$ cat src/rtl/dmem_resp_pkg.sv
// Shared data-memory definitions: access width encodings, memory-controller
// constants and the registered request payload used by dmem_resp.
package dmem_resp_pkg;

  localparam int unsigned MEM_CTRL_DATA_W   = 32;
  localparam int unsigned MEM_CTRL_STRB_W   = MEM_CTRL_DATA_W / 8;
  localparam int unsigned MEM_CTRL_WORD_LSB = 2;

  // Access width encodings shared by rwidth and wwidth
  localparam logic [2:0] WIDTH_BYTE = 3'd1;
  localparam logic [2:0] WIDTH_HALF = 3'd2;
  localparam logic [2:0] WIDTH_WORD = 3'd4;

  typedef enum logic {
    ST_IDLE = 1'b0,
    ST_WAIT = 1'b1
  } dmem_state_e;

  typedef struct packed {
    logic [MEM_CTRL_DATA_W-1:0] addr;
    logic [2:0]                 width;
    logic                       sign;
    logic                       we;
    logic [MEM_CTRL_DATA_W-1:0] wdata;
  } dmem_req_t;

  function automatic logic is_legal_width(logic [2:0] w);
    return (w == WIDTH_BYTE) || (w == WIDTH_HALF) || (w == WIDTH_WORD);
  endfunction

endpackage

$ cat src/rtl/dmem_resp_lsu_align.sv
// Byte-lane alignment: store strobes and lane-replicated store data, plus
// lane selection and zero/sign extension of load data.
module lsu_align
  import dmem_resp_pkg::*;
(
  input  logic [1:0]                 addr_lo,
  input  logic [2:0]                 width,
  input  logic                       sign,
  input  logic [MEM_CTRL_DATA_W-1:0] wdata,
  input  logic [MEM_CTRL_DATA_W-1:0] rdata_word,
  output logic [MEM_CTRL_STRB_W-1:0] wstrb_c,
  output logic [MEM_CTRL_DATA_W-1:0] wdata_c,
  output logic [MEM_CTRL_DATA_W-1:0] rdata_c
);

  logic [7:0]  byte_sel;
  logic [15:0] half_sel;

  always_comb begin
    byte_sel = rdata_word[{addr_lo, 3'b000} +: 8];
    half_sel = rdata_word[{addr_lo[1], 4'b0000} +: 16];
  end

  always_comb begin
    wstrb_c = '0;
    wdata_c = '0;
    rdata_c = '0;
    case (width)
      WIDTH_BYTE: begin
        wstrb_c = 4'b0001 << addr_lo;
        wdata_c = {4{wdata[7:0]}};
        rdata_c = {{24{sign & byte_sel[7]}}, byte_sel};
      end
      WIDTH_HALF: begin
        // addr[0] is ignored for halfword accesses
        wstrb_c = addr_lo[1] ? 4'b1100 : 4'b0011;
        wdata_c = {2{wdata[15:0]}};
        rdata_c = {{16{sign & half_sel[15]}}, half_sel};
      end
      WIDTH_WORD: begin
        wstrb_c = 4'b1111;
        wdata_c = wdata;
        rdata_c = rdata_word;
      end
      default: begin
        wstrb_c = '0;
      end
    endcase
  end

endmodule

$ cat src/rtl/dmem_resp.sv
// Data-memory response unit: accepts one load/store per pipeline advance,
// holds it on the backing-memory port until mem_ack and formats the reply.
module dmem_resp
  import dmem_resp_pkg::*;
#(
  parameter int unsigned MEM_AW   = 30,
  parameter int unsigned MAX_WAIT = 255
) (
  input  logic              clk,
  input  logic              rst,
  input  logic              pipeline_en,
  input  logic              ren,
  input  logic              wen,
  input  logic [31:0]       addr,
  input  logic [2:0]        rwidth,
  input  logic              rsign,
  input  logic [2:0]        wwidth,
  input  logic [31:0]       wdata,
  output logic [31:0]       rdata,
  output logic              valid,
  output logic              mem_req,
  output logic              mem_we,
  output logic [MEM_AW-1:0] mem_addr,
  output logic [3:0]        mem_wstrb,
  output logic [31:0]       mem_wdata,
  input  logic [31:0]       mem_rdata,
  input  logic              mem_ack,
  output logic              err
);

  localparam int unsigned CNT_W = $clog2(MAX_WAIT + 1);
  localparam logic [CNT_W-1:0] CNT_MAX = CNT_W'(MAX_WAIT);

  dmem_state_e      state_q, state_d;
  dmem_req_t        req_q, req_d, req_new;
  logic [CNT_W-1:0] cnt_q, cnt_d;
  logic             err_q, err_d;

  logic [2:0]       acc_width;
  logic             done_c;
  logic             accept_c;
  logic [3:0]       align_wstrb;
  logic [31:0]      align_wdata;
  logic [31:0]      align_rdata;

  // A store wins when ren and wen are both set, so its width decides legality
  assign acc_width = wen ? wwidth : rwidth;
  assign done_c    = (state_q == ST_WAIT) & mem_ack;
  assign valid     = (state_q == ST_IDLE) | done_c;
  assign accept_c  = valid & pipeline_en & (ren | wen) & is_legal_width(acc_width);

  always_comb begin
    req_new       = '0;
    req_new.addr  = addr;
    req_new.width = acc_width;
    req_new.sign  = rsign & ~wen;
    req_new.we    = wen;
    req_new.wdata = wdata;
  end

  always_ff @(posedge clk) begin
    if (rst) begin
      state_q <= ST_IDLE;
      req_q   <= '0;
      cnt_q   <= '0;
      err_q   <= 1'b0;
    end else begin
      state_q <= state_d;
      req_q   <= req_d;
      cnt_q   <= cnt_d;
      err_q   <= err_d;
    end
  end

  always_comb begin
    state_d = state_q;
    req_d   = req_q;
    cnt_d   = cnt_q;
    err_d   = err_q;
    case (state_q)
      ST_IDLE: begin
        if (accept_c) begin
          state_d = ST_WAIT;
          req_d   = req_new;
          cnt_d   = '0;
        end
      end
      ST_WAIT: begin
        if (mem_ack) begin
          cnt_d = '0;
          if (accept_c) begin
            req_d = req_new;
          end else begin
            state_d = ST_IDLE;
          end
        end else begin
          // Saturating stall counter; err is sticky and the access keeps waiting
          cnt_d = (cnt_q == CNT_MAX) ? cnt_q : cnt_q + CNT_W'(1);
          err_d = err_q | (cnt_d == CNT_MAX);
        end
      end
      default: begin
        state_d = ST_IDLE;
      end
    endcase
  end

  lsu_align u_align (
    .addr_lo    (req_q.addr[1:0]),
    .width      (req_q.width),
    .sign       (req_q.sign),
    .wdata      (req_q.wdata),
    .rdata_word (mem_rdata),
    .wstrb_c    (align_wstrb),
    .wdata_c    (align_wdata),
    .rdata_c    (align_rdata)
  );

  assign mem_req   = (state_q == ST_WAIT);
  assign mem_we    = mem_req & req_q.we;
  assign mem_addr  = MEM_AW'(req_q.addr[31:MEM_CTRL_WORD_LSB]);
  assign mem_wstrb = mem_we ? align_wstrb : 4'b0000;
  assign mem_wdata = align_wdata;
  assign rdata     = (done_c & ~req_q.we) ? align_rdata : 32'h0;
  assign err       = err_q;

endmodule

$ cat config.mk
export PLATFORM = asap7
export DESIGN_NAME = dmem_resp
export DESIGN_NICKNAME = d
export VERILOG_FILES = /design/src/rtl/dmem_resp_pkg.sv /design/src/rtl/dmem_resp_lsu_align.sv /design/src/rtl/dmem_resp.sv
export SDC_FILE = /design/constraint.sdc
export NUM_CORES = 1
export LEC_CHECK = 0
export BUFFER_PORTS_ARGS = -buffer_cell BUFx4_ASAP7_75t_R
export CORE_MARGIN = 2
export CORE_UTILIZATION = 30
export CORNER = TC
export CTS_CLUSTER_SIZE = 8
export DETAILED_ROUTE_END_ITERATION = 16
export PLACE_DENSITY = 0.63
export SLEW_MARGIN = 20
export SYNTH_ARGS = -nofsm -noshare
export SYNTH_HDL_FRONTEND = slang
export SYNTH_HIERARCHICAL = 1
export SYNTH_MINIMUM_KEEP_SIZE = 0
export SYNTH_SLANG_ARGS = --single-unit
$ cat constraint.sdc
# times in ps, capacitances in fF
create_clock -name clk -period 400 [get_ports clk]
set_input_delay 40 -clock clk [delete_from_list [all_inputs] [get_ports clk]]
set_output_delay 40 -clock clk [all_outputs]
set_load 2 [all_outputs]
After elaboration in Yosys (flattened, before gate mapping):

Index checks and enable logic that the tools add are counted.
W data, S select, Z words.

* $add $sub $neg: 1
* equality and inequality tests: 10
* shift operators: 3
* muxes and demuxes: 17
* bitwise logic cells: 16
* reductions and logical operators: 3

Operators by type and width (count)
* $pmux W32 S3: 2
* $mux W69: 2
* $pmux W69 S2: 1
* $mux W32: 1
* $shiftx A32 B6 Y16: 1
* $shiftx A32 B6 Y8: 1
* $mux W8: 3
* $eq A8 B8 Y1 const B: 2
* $pmux W8 S2: 1
* $pmux W4 S3: 1
* $and A1 B1 Y1: 9
* $add A8 B1 Y8 const B: 1
* $mux W4: 2
* $eq A3 B1 Y1 const B: 2
* $eq A3 B2 Y1 const B: 2
* $eq A3 B3 Y1 const B: 2
* $ne A2 B2 Y1 const B: 2
* $not A1 Y1: 4
* $shl A1 B2 Y4 const A: 1
* $mux W3: 1
* $or A1 B1 Y1: 3
* $logic_or A1 B1 Y1: 2
* $mux W1: 2
* $pmux W1 S2: 1
* $reduce_and A2 Y1: 1

* register bits: 79
* output and inout port bits: 102
* logic and storage cells: 58

Depth between registers and ports, before layout:

Gate-level depths: netlist (run 1).

* word-level depth: 8
* mapped depth: 9

Cells and area by module:

Netlist (run 1), hierarchy kept.

By module, submodules not included
* dmem_resp: instances 1, cells an instance 469, area an instance 55.958 um^2, sequential area each 23.036 um^2
* lsu_align: instances 1, cells an instance 166, area an instance 17.919 um^2, sequential area each 0.000 um^2

Least setup slack after synthesis (run 1):

OpenSTA, ideal clock, no wires.

* kind: flip-flop to output port
* from: reg req_q[36] (netlist name)
* to: out rdata[30]
* data arrival time: 255.7 ps
* data required time: 360.0 ps
* setup slack: 104.3 ps
* stages on the path, launching flop included: 8
* path buffers: 1
* path through: DFFHQNx1 -> INVx1 -> INVx2 -> AND2x2 -> AO32x2 -> BUFx6f -> AO221x2 -> AND2x2

* cells in the longest elaborated chain, start to end: 3

Ends and longest elaborated chain
* start, declared: line dmem_resp.sv:35 `dmem_req_t req_q, req_d, req_new;`
* start signal, assigned: line dmem_resp.sv:69 `req_q <= req_d;`
* $eq A3 B3 Y1 (tied with other cells): line dmem_resp_lsu_align.sv:28 `case (width)`
* $pmux W32 S3 (*): line dmem_resp_lsu_align.sv:28
* named net align_rdata[30]: line dmem_resp.sv:44 `logic [31:0] align_rdata;`
* $mux W32 (*): line dmem_resp.sv:124 `assign rdata = (done_c & ~req_q.we) ? align_rdata : 32'h0;`
* end, declared: line dmem_resp.sv:19 `output logic [31:0] rdata,`

Mark *: on every way through the listed nets, which the timed path passes. The rest lies on a longest branch.

Final worst setup path (run 1):

* from: reg req_q[36] (netlist name)
* to: out rdata[0]

The elaborated chain is that of the path after synthesis.

==> results of run 1 <==
-- path summary, 6_finish.rpt --
path | end | slack, ps | cells after the start
worst min-delay path | req_q[3] | 10 | 4
worst min register to register | err | 52 | 1
worst max-delay path | rdata[0] | 13 | 8
worst max register to register | mem_addr[7] | 82 | 5
-- per-stage QoR --
step,instances,utilization (%)
after floorplan,635,-
final,909,40.0
after CTS,907,39.9
after global placement,889,38.9
after detailed placement,889,38.9
after global routing,909,40.0
-- sequential cells by signal, summed over array words and instances (netlist names) --
name,flops
req_q,39
mem_addr,30
err,1
cnt_q,8
mem_req,1
-- final cells by class --
type	count	area (µm²)
well taps	114	3.32
multi-input cells	390	41.1
flip-flops and latches	79	23.0
clock buffers	13	1.75
clock inverters	3	0.248
fillers	1209	144
inverters	88	3.99
repair buffers	222	22.6
-- per-layer routing --
layer / up-vias / share of wire, % / track usage (%) / wire [µm]
M7: - / 0 / 0 / 0
M6: 0 / 0 / 0 / 0
M5: 0 / 8.4 / 3.73 / 198
M4: 124 / 13 / 3.91 / 302
M3: 470 / 40 / 11.4 / 929
M2: 3407 / 39 / 15.6 / 919
M1: 2547 / - / - / -
-- where the power goes --
part,total (µW),internal [µW],switching [µW]
Sequential,266,260,5.64
Combinational,185,94.3,90.8
Clock,174,86.3,87.9
Total,625,441,184
-- kinds of logic (layout without fill, tap and decap cells) --
family,count (synthesis),in the layout,share of synthesized area [%]
AOI/OAI and AO/OA,198,200,31.8
and+or+nand+nor,186,187,22.5
buffers and inverters,169,326,13.9
DFF,79,79,31.2
xor gates and xnor gates,3,3,0.671
-- layout by cell type (no fill, tap or decap), drive strengths merged, types with 11 or more instances in the layout --
cell type / synthesis / layout
AND2: 71 / 71
AND3: 17 / 17
AO21: 38 / 38
AO22: 24 / 24
AO221: 34 / 34
AO32: 9 / 11
BUF: 81 / 235
DFFHQN: 79 / 79
INV: 88 / 91
OA21: 11 / 11
OA211: 66 / 66
OR3: 74 / 74
-- timing repair --
item / in CTS / in global routing
resized for setup: 6 / 4
endpoints found under the hold margin: 3 / 0
hold buffers: 1 / 0
gates cloned: 1 / 2
setup endpoints to repair: 40 / 37
pin swaps: 1 / 2
-- critical path: cells and delay by family (launching register included) --
family	cells	cell delay, ps
AO/OA/AOI/OAI	2	56
AND/OR/NAND/NOR	3	86
flip-flops	1	61
buffers and inverters	3	75
==> impl_metrics.yaml, run 1 <==
pwr:
  total_leakage_power_uw: 0.105
  vdd_drop_max_v: 0.00259
  power.total_uw: 625
  power.density_mw_per_mm2: 6510
placed_design:
  hpwlAfterDp_mm: 1.72
  gp_congestion: 0.554
  port_buffers: 210
  post-place-ws_ps: 54.0
  post_dp_cell_area_um2: 93.4
timing:
  slew_violations: 0
  clock_skew_ps: 4.14
  fin_crit_sh_pct: 96.7
  fmax_ghz: 2.59
  relSlewSlack_pct: 31.2
  worst_slack_ps: 13.2
  setup_viol: 0
  period_needed_ps: 387
  tightest_slew_ps: 220
  rsz0062_at_grt: "no"
  finalHoldViolCount: 0
  final.setup.tns_ps: 0
  whs_ps: 10.4
clocking:
  cts_made_buffers: 9
  path_clk_slew_ps: 26
  postCtsSetupBuffers: 0
  htree_levels: 3
  cts_buffer_depth: 2
  cts_tree: "done"
  clock_latency_ps: 65
  cts_root_buffer: "BUFx4"
  cts_sinks: 79
outcome:
  status: "complete, no violations"
worst_setup_path:
  worstSetupPathType: "flip-flop to output pin"
  crit_arrival_ps: 347
  startpoint_type: "flip-flop"
  slowest_stage: "DFFHQNx1"
  max_stage_delay_ps: 61
  critPathLaunch: "req_q[36]"
  critPathRequiredTime_ps: 360
  reg2reg_from: "mem_req"
  path_cells: "INVx2 -> NOR2x1 -> BUFx3 -> AND4x2 -> AO32x1 -> AO221x1 -> AND2x2 -> BUFx4"
  critPathMaxFanout: 10
  crit_path_end_kind: "output pin"
synthesis:
  synth_cell_types: 36
  ys_ff_latch: 79
  synth_area_leaders: "DFFHQNx1 31%, OA211x2 10%, OR3x1 8.8%, AND2x2 8.2%, BUFx2 6.8%"
  seq_area_frac_synth_pct: 31.2
  ys_warn_count: 33
  syn_avg_cell_area_um2: 0.116
  synth-main-ff-cell: "DFFHQNx1"
  synth_most_common_cell: "INVx1"
  async_reset_ff_share_pct: 0
  synth.net_count: 744
  synthTopCellsByCount: "84 x INVx1, 79 x DFFHQNx1, 74 x OR3x1"
  syn_area_um2: 73.9
  synth_area_leader_cell: "DFFHQNx1"
  netlist_instances: 635
  yosys.area.top_type_share_pct: 31.2
cells_and_area:
  n_antenna_cell: 0
  drive_above_1_share_pct: 52.7
  synthToLayoutAreaGrowth_pct: 30.0
  final_area_um2: 96.0
  finalNetCount: 899
detailed_routing:
  ant_nets: 0
  wl_per_cell_um: 2.58
  vias_per_cell: 7.20
  routed-via-count: 6548
  drcViolationCount: 0
  drt-pass1-iter-count: 4
  drtIter0Drc: 184
  routed_wl_mm: 2.35
flow_run:
  cap_violations: 0
global_routing:
  grt_usage_pct: 6.96
  grt_pass1_vias: 5884
  overflow: 0
  grt_max_degree: 71
  grt_first_pass_wirelength_mm: 3.42
die:
  rows: 57
  core_area_um2: 240
  start_util_pct: 30.8
  io_pins: 211
  fp.dieArea_um2: 388
  die_w_um: 19.7
  die_y_um: 19.7
min_path:
  hold_class: "input port to flip-flop"
  hp-start: "wdata[3]"
Note: power is estimated with default switching activity, not from simulation.
==> inputs of run 2 (changes only) <==
PLACE_DENSITY = 0.51   (was 0.63)
==> impl_metrics.yaml, run 2 (same netlist as run 1, synthesis figures left out) <==
outcome:
  status: "complete, no violations"
clocking:
  cts_root_buffer: "BUFx4"
  cts_made_buffers: 9
  path_clk_slew_ps: 26
  cts_sinks: 79
  clock_latency_ps: 64
  cts_tree: "done"
  cts_buffer_depth: 2
  htree_levels: 3
pwr:
  power.total_uw: 611
  vdd_drop_max_v: 0.00192
  total_leakage_power_uw: 0.104
  power.density_mw_per_mm2: 6390
cells_and_area:
  layout_common_cells: "219 x BUFx4, 79 x DFFHQNx1, 78 x INVx1, 74 x OR3x1, 69 x AND2x2"
  final_util_pct: 39.8
  largest_reg_flops: 39
  largest_register: "req_q"
  final_area_um2: 95.7
  n_antenna_cell: 0
  fill_cells: 1236
  drive_above_1_share_pct: 52.7
  multi_input_area_um2: 41.0
  ff_latch_area_um2: 23.0
  synthToLayoutAreaGrowth_pct: 29.5
  finalNetCount: 898
  layout_commonest_cell: "BUFx4"
global_routing:
  grt_max_degree: 71
  overflow: 0
  grt_pass1_vias: 6027
  grt_first_pass_wirelength_mm: 3.47
  grt_usage_pct: 7.04
timing:
  fin_crit_sh_pct: 96.3
  clock_skew_ps: 3.94
  finalHoldViolCount: 0
  setup_viol: 0
  fmax_ghz: 2.59
  tightest_slew_ps: 204
  relSlewSlack_pct: 36.2
  rsz0062_at_grt: "no"
  whs_ps: 10.4
  period_needed_ps: 385
  final.setup.tns_ps: 0
  slew_violations: 0
detailed_routing:
  drt-pass1-iter-count: 4
  vias_per_cell: 7.33
  drtIter0Drc: 155
  wl_m4_um: 304
  drcViolationCount: 0
  routed_wl_mm: 2.38
  routed-via-count: 6648
  wl_m3_mm: 1.00
  m2Wirelength_um: 901
  wl_per_cell_um: 2.62
  ant_nets: 0
die:
  die_w_um: 19.7
  core_area_um2: 240
  die_y_um: 19.7
  io_pins: 211
  start_util_pct: 30.8
  rows: 57
  fp.dieArea_um2: 388
worst_setup_path:
  crit_arrival_ps: 345
  crit_path_end_kind: "output pin"
  slowest_stage: "DFFHQNx1"
  worstSetupPathType: "flip-flop to output pin"
  max_stage_delay_ps: 60
  r2r.worst_path.cells: 5
  regToRegEndpoint: "req_q[18]"
  critPathMaxFanout: 13
  path_cells: "INVx2 -> INVx2 -> AND2x2 -> AO32x2 -> AO221x2 -> AND2x2 -> BUFx4"
  reg2reg_from: "mem_req"
  startpoint_type: "flip-flop"
  r2r_slack_ps: 83
  critPathRequiredTime_ps: 360
placed_design:
  hpwlAfterDp_mm: 1.81
  post_dp_cell_area_um2: 93.2
  port_buffers: 210
  gp_congestion: 0.547
min_path:
  holdPathStages: 4
  hold_class: "input port to flip-flop"
  worst_hold_path.endpoint: "req_q[3]"
  hp-start: "wdata[3]"
flow_run:
  cap_violations: 0
-- run 2: changes by cell type in the layout (fill, tap and decap cells not counted), sizes merged --
cell and change:
BUF -2, AO32 -1, INV +1
-- run 2: cell type report --
class                           instances  area share [%]
Sequential cell                        79            24.1
Clock buffer                           11            1.54
Tap cell                              114            3.47
Inverter                               88            4.17
Timing Repair Buffer                  222            23.6
Multi-Input combinational cell        389            42.8
Clock inverter                          4           0.335
-- run 2: worst max path at each step --
stage	from	endpoint	slack, ps
2_1_floorplan	req_q[36]	rdata[30]	104
3_3_place_gp	req_q[36]	rdata[30]	56
3_5_place_dp	req_q[36]	rdata[30]	54
4_1_cts	req_q[34]	rdata[4]	2
5_1_grt	req_q[34]	mem_wdata[0]	1
6_report	req_q[36]	rdata[30]	15
-- run 2: timing repair --
item | CTS | global route
hold buffers | 1 | 0
hold endpoints to repair | 1 | 0
endpoints found under the setup margin | 40 | 40
setup buffers | 0 | 2
cloned | 1 | 1
pin swaps | 1 | 1
resized for setup | 4 | 5
-- run 2: worst max-delay path: cells and delay by family (launching register included) --
family | cells | cell delay, ps
AOI/OAI and AO/OA | 2 | 96
buffers and inverters | 3 | 67
DFF | 1 | 60
and+or+nand+nor | 2 | 53
-- run 2: where the power goes --
part	leakage [µW]	switching [µW]	internal [µW]
combinational	0.0846	90.7	93.9
clock	0.00229	86.0	74.5
sequential	0.0176	5.63	260
total	0.104	182	429
-- run 2: through the flow --
stage	cells	worst slack [ps]
6_report	907	14.6
3_3_place_gp	887	56.4
2_1_floorplan	635	104
4_1_cts	904	1.58
3_5_place_dp	887	54.3
5_1_grt	907	0.998
-- run 2: per-layer routing --
layer | GRT usage [%] | share of wire (%)
M6 | 0 | 0
M3 | 12.6 | 42
M5 | 3.14 | 7.1
M4 | 4.08 | 13
M7 | 0 | 0
M2 | 15.0 | 38
==> inputs of run 3 (changes only) <==
CORE_MARGIN = default   (was 2)
==> impl_metrics.yaml, run 3 (same netlist as run 1, synthesis figures left out) <==
outcome:
  status: "complete, no violations"
placed_design:
  hpwlAfterDp_mm: 1.59
  gp_congestion: 0.548
  port_buffers: 210
detailed_routing:
  drcViolationCount: 0
  drtIter0Drc: 164
  vias_per_cell: 7.24
  routed-via-count: 6565
  ant_nets: 0
  wl_per_cell_um: 2.35
  drt-pass1-iter-count: 4
  routed_wl_mm: 2.14
global_routing:
  grt_first_pass_wirelength_mm: 3.26
  overflow: 0
  grt_max_degree: 71
  grt_usage_pct: 8.01
  grt_pass1_vias: 6131
die:
  die_w_um: 17.7
  core_area_um2: 241
  fp.dieArea_um2: 313
  die_y_um: 17.7
  io_pins: 211
  start_util_pct: 30.7
  rows: 57
clocking:
  cts_root_buffer: "BUFx4"
  path_clk_slew_ps: 26
  htree_levels: 3
  cts_sinks: 79
  cts_buffer_depth: 2
  cts_tree: "done"
  cts_made_buffers: 9
  postCtsSetupBuffers: 0
  clock_latency_ps: 65
flow_run:
  cap_violations: 0
pwr:
  power.share.sequential_pct: 42.4
  vdd_drop_max_v: 0.00283
  power.total_uw: 627
  p_clk_share_pct: 28.3
  total_leakage_power_uw: 0.105
  power.density_mw_per_mm2: 6550
  power_switching_uw: 186
  intPower_uw: 440
  swShare_pct: 29.8
  combPwrFrac_pct: 29.3
cells_and_area:
  n_antenna_cell: 0
  drive_above_1_share_pct: 52.7
  largest_register: "req_q"
  finalNetCount: 897
  final_util_pct: 39.7
  largest_reg_flops: 39
  layout_commonest_cell: "BUFx4"
  synthToLayoutAreaGrowth_pct: 29.6
  layout_common_cells: "219 x BUFx4, 79 x DFFHQNx1, 78 x INVx1, 74 x OR3x1, 69 x AND2x2"
timing:
  tightest_slew_ps: 207
  final.setup.tns_ps: 0
  slew_violations: 0
  setup_viol: 0
  fin_crit_sh_pct: 96.6
  clock_skew_ps: 3.97
  fmax_ghz: 2.59
  whs_ps: 11.2
  relSlewSlack_pct: 35.3
  period_needed_ps: 386
  finalHoldViolCount: 0
min_path:
  hold_class: "input port to flip-flop"
  holdPathStages: 4
worst_setup_path:
  crit_path_end_kind: "output pin"
  r2r.worst_path.cells: 5
  critPathMaxFanout: 13
  startpoint_type: "flip-flop"
  worstSetupPathType: "flip-flop to output pin"
  crit_arrival_ps: 346
  critPathRequiredTime_ps: 360
-- run 3: changes by cell type in the layout (fill, tap and decap cells not counted), sizes merged --
cell and delta:
BUF +1, AND4 -1
-- run 3: worst paths after layout --
| kind | start | endpoint | slack [ps] |
|---|---|---|---|
| worst max-delay path | req_q[36] | rdata[30] | 14 |
| worst min-delay path | wdata[3] | req_q[3] | 11 |
| worst max register to register | mem_req | req_q[26] | 85 |
| worst min register to register | err | err | 51 |
-- run 3: power groups by stage --
stage          clock [µW]  sequential [µW]  combinational, µW
6_report              177              266                184
5_1_grt               188              267                192
4_1_cts               181              266                184
3_5_place_dp            0              276                183
3_3_place_gp            0              276                182
2_1_floorplan           0              275                131
-- run 3: metal layers --
layer | routed length (µm) | GRT usage, % | part of all wire, % | vias to the layer above
M6 | 0 | 0 | 0 | 0
M2 | 861 | 18.6 | 40 | 3452
M5 | 91 | 2.48 | 4.3 | 0
M7 | 0 | 0 | 0 | -
M4 | 238 | 3.57 | 11 | 102
M1 | - | - | - | 2535
M3 | 943 | 14.8 | 44 | 476
-- run 3: cell type report --
type	instances	area [µm²]
clock buffer	12	1.68
inverter	88	3.99
sequential	79	23.0
tap	114	3.32
clock inverter	4	0.394
fill	1197	145
timing repair buffer	222	22.6
multi-input combinational	388	40.7
-- run 3: metrics by stage --
step,setup WS (ps),instances,area (µm²)
finish,13.6,907,95.7
global route,-0.0444,907,95.7
CTS,4.42,907,95.7
detailed placement,54.8,889,93.4
global placement,59.5,889,93.4
floorplan,104,635,73.9
-- run 3: critical path, stage by stage, from the launching register on --
cell	delay (ps)
DFFHQNx1	60
INVx2	25
INVx2	16
AND2x2	33
AO32x2	54
AO221x2	42
AND2x2	21
BUFx4	27
-- run 3: repair_timing --
item | 4_1_cts | 5_1_grt
gates resized for setup | 3 | 4
endpoints found under the setup margin | 40 | 27
cloned | 1 | 0
hold buffers | 1 | 0
endpoints found under the hold margin | 3 | 0
pin swaps | 1 | 0
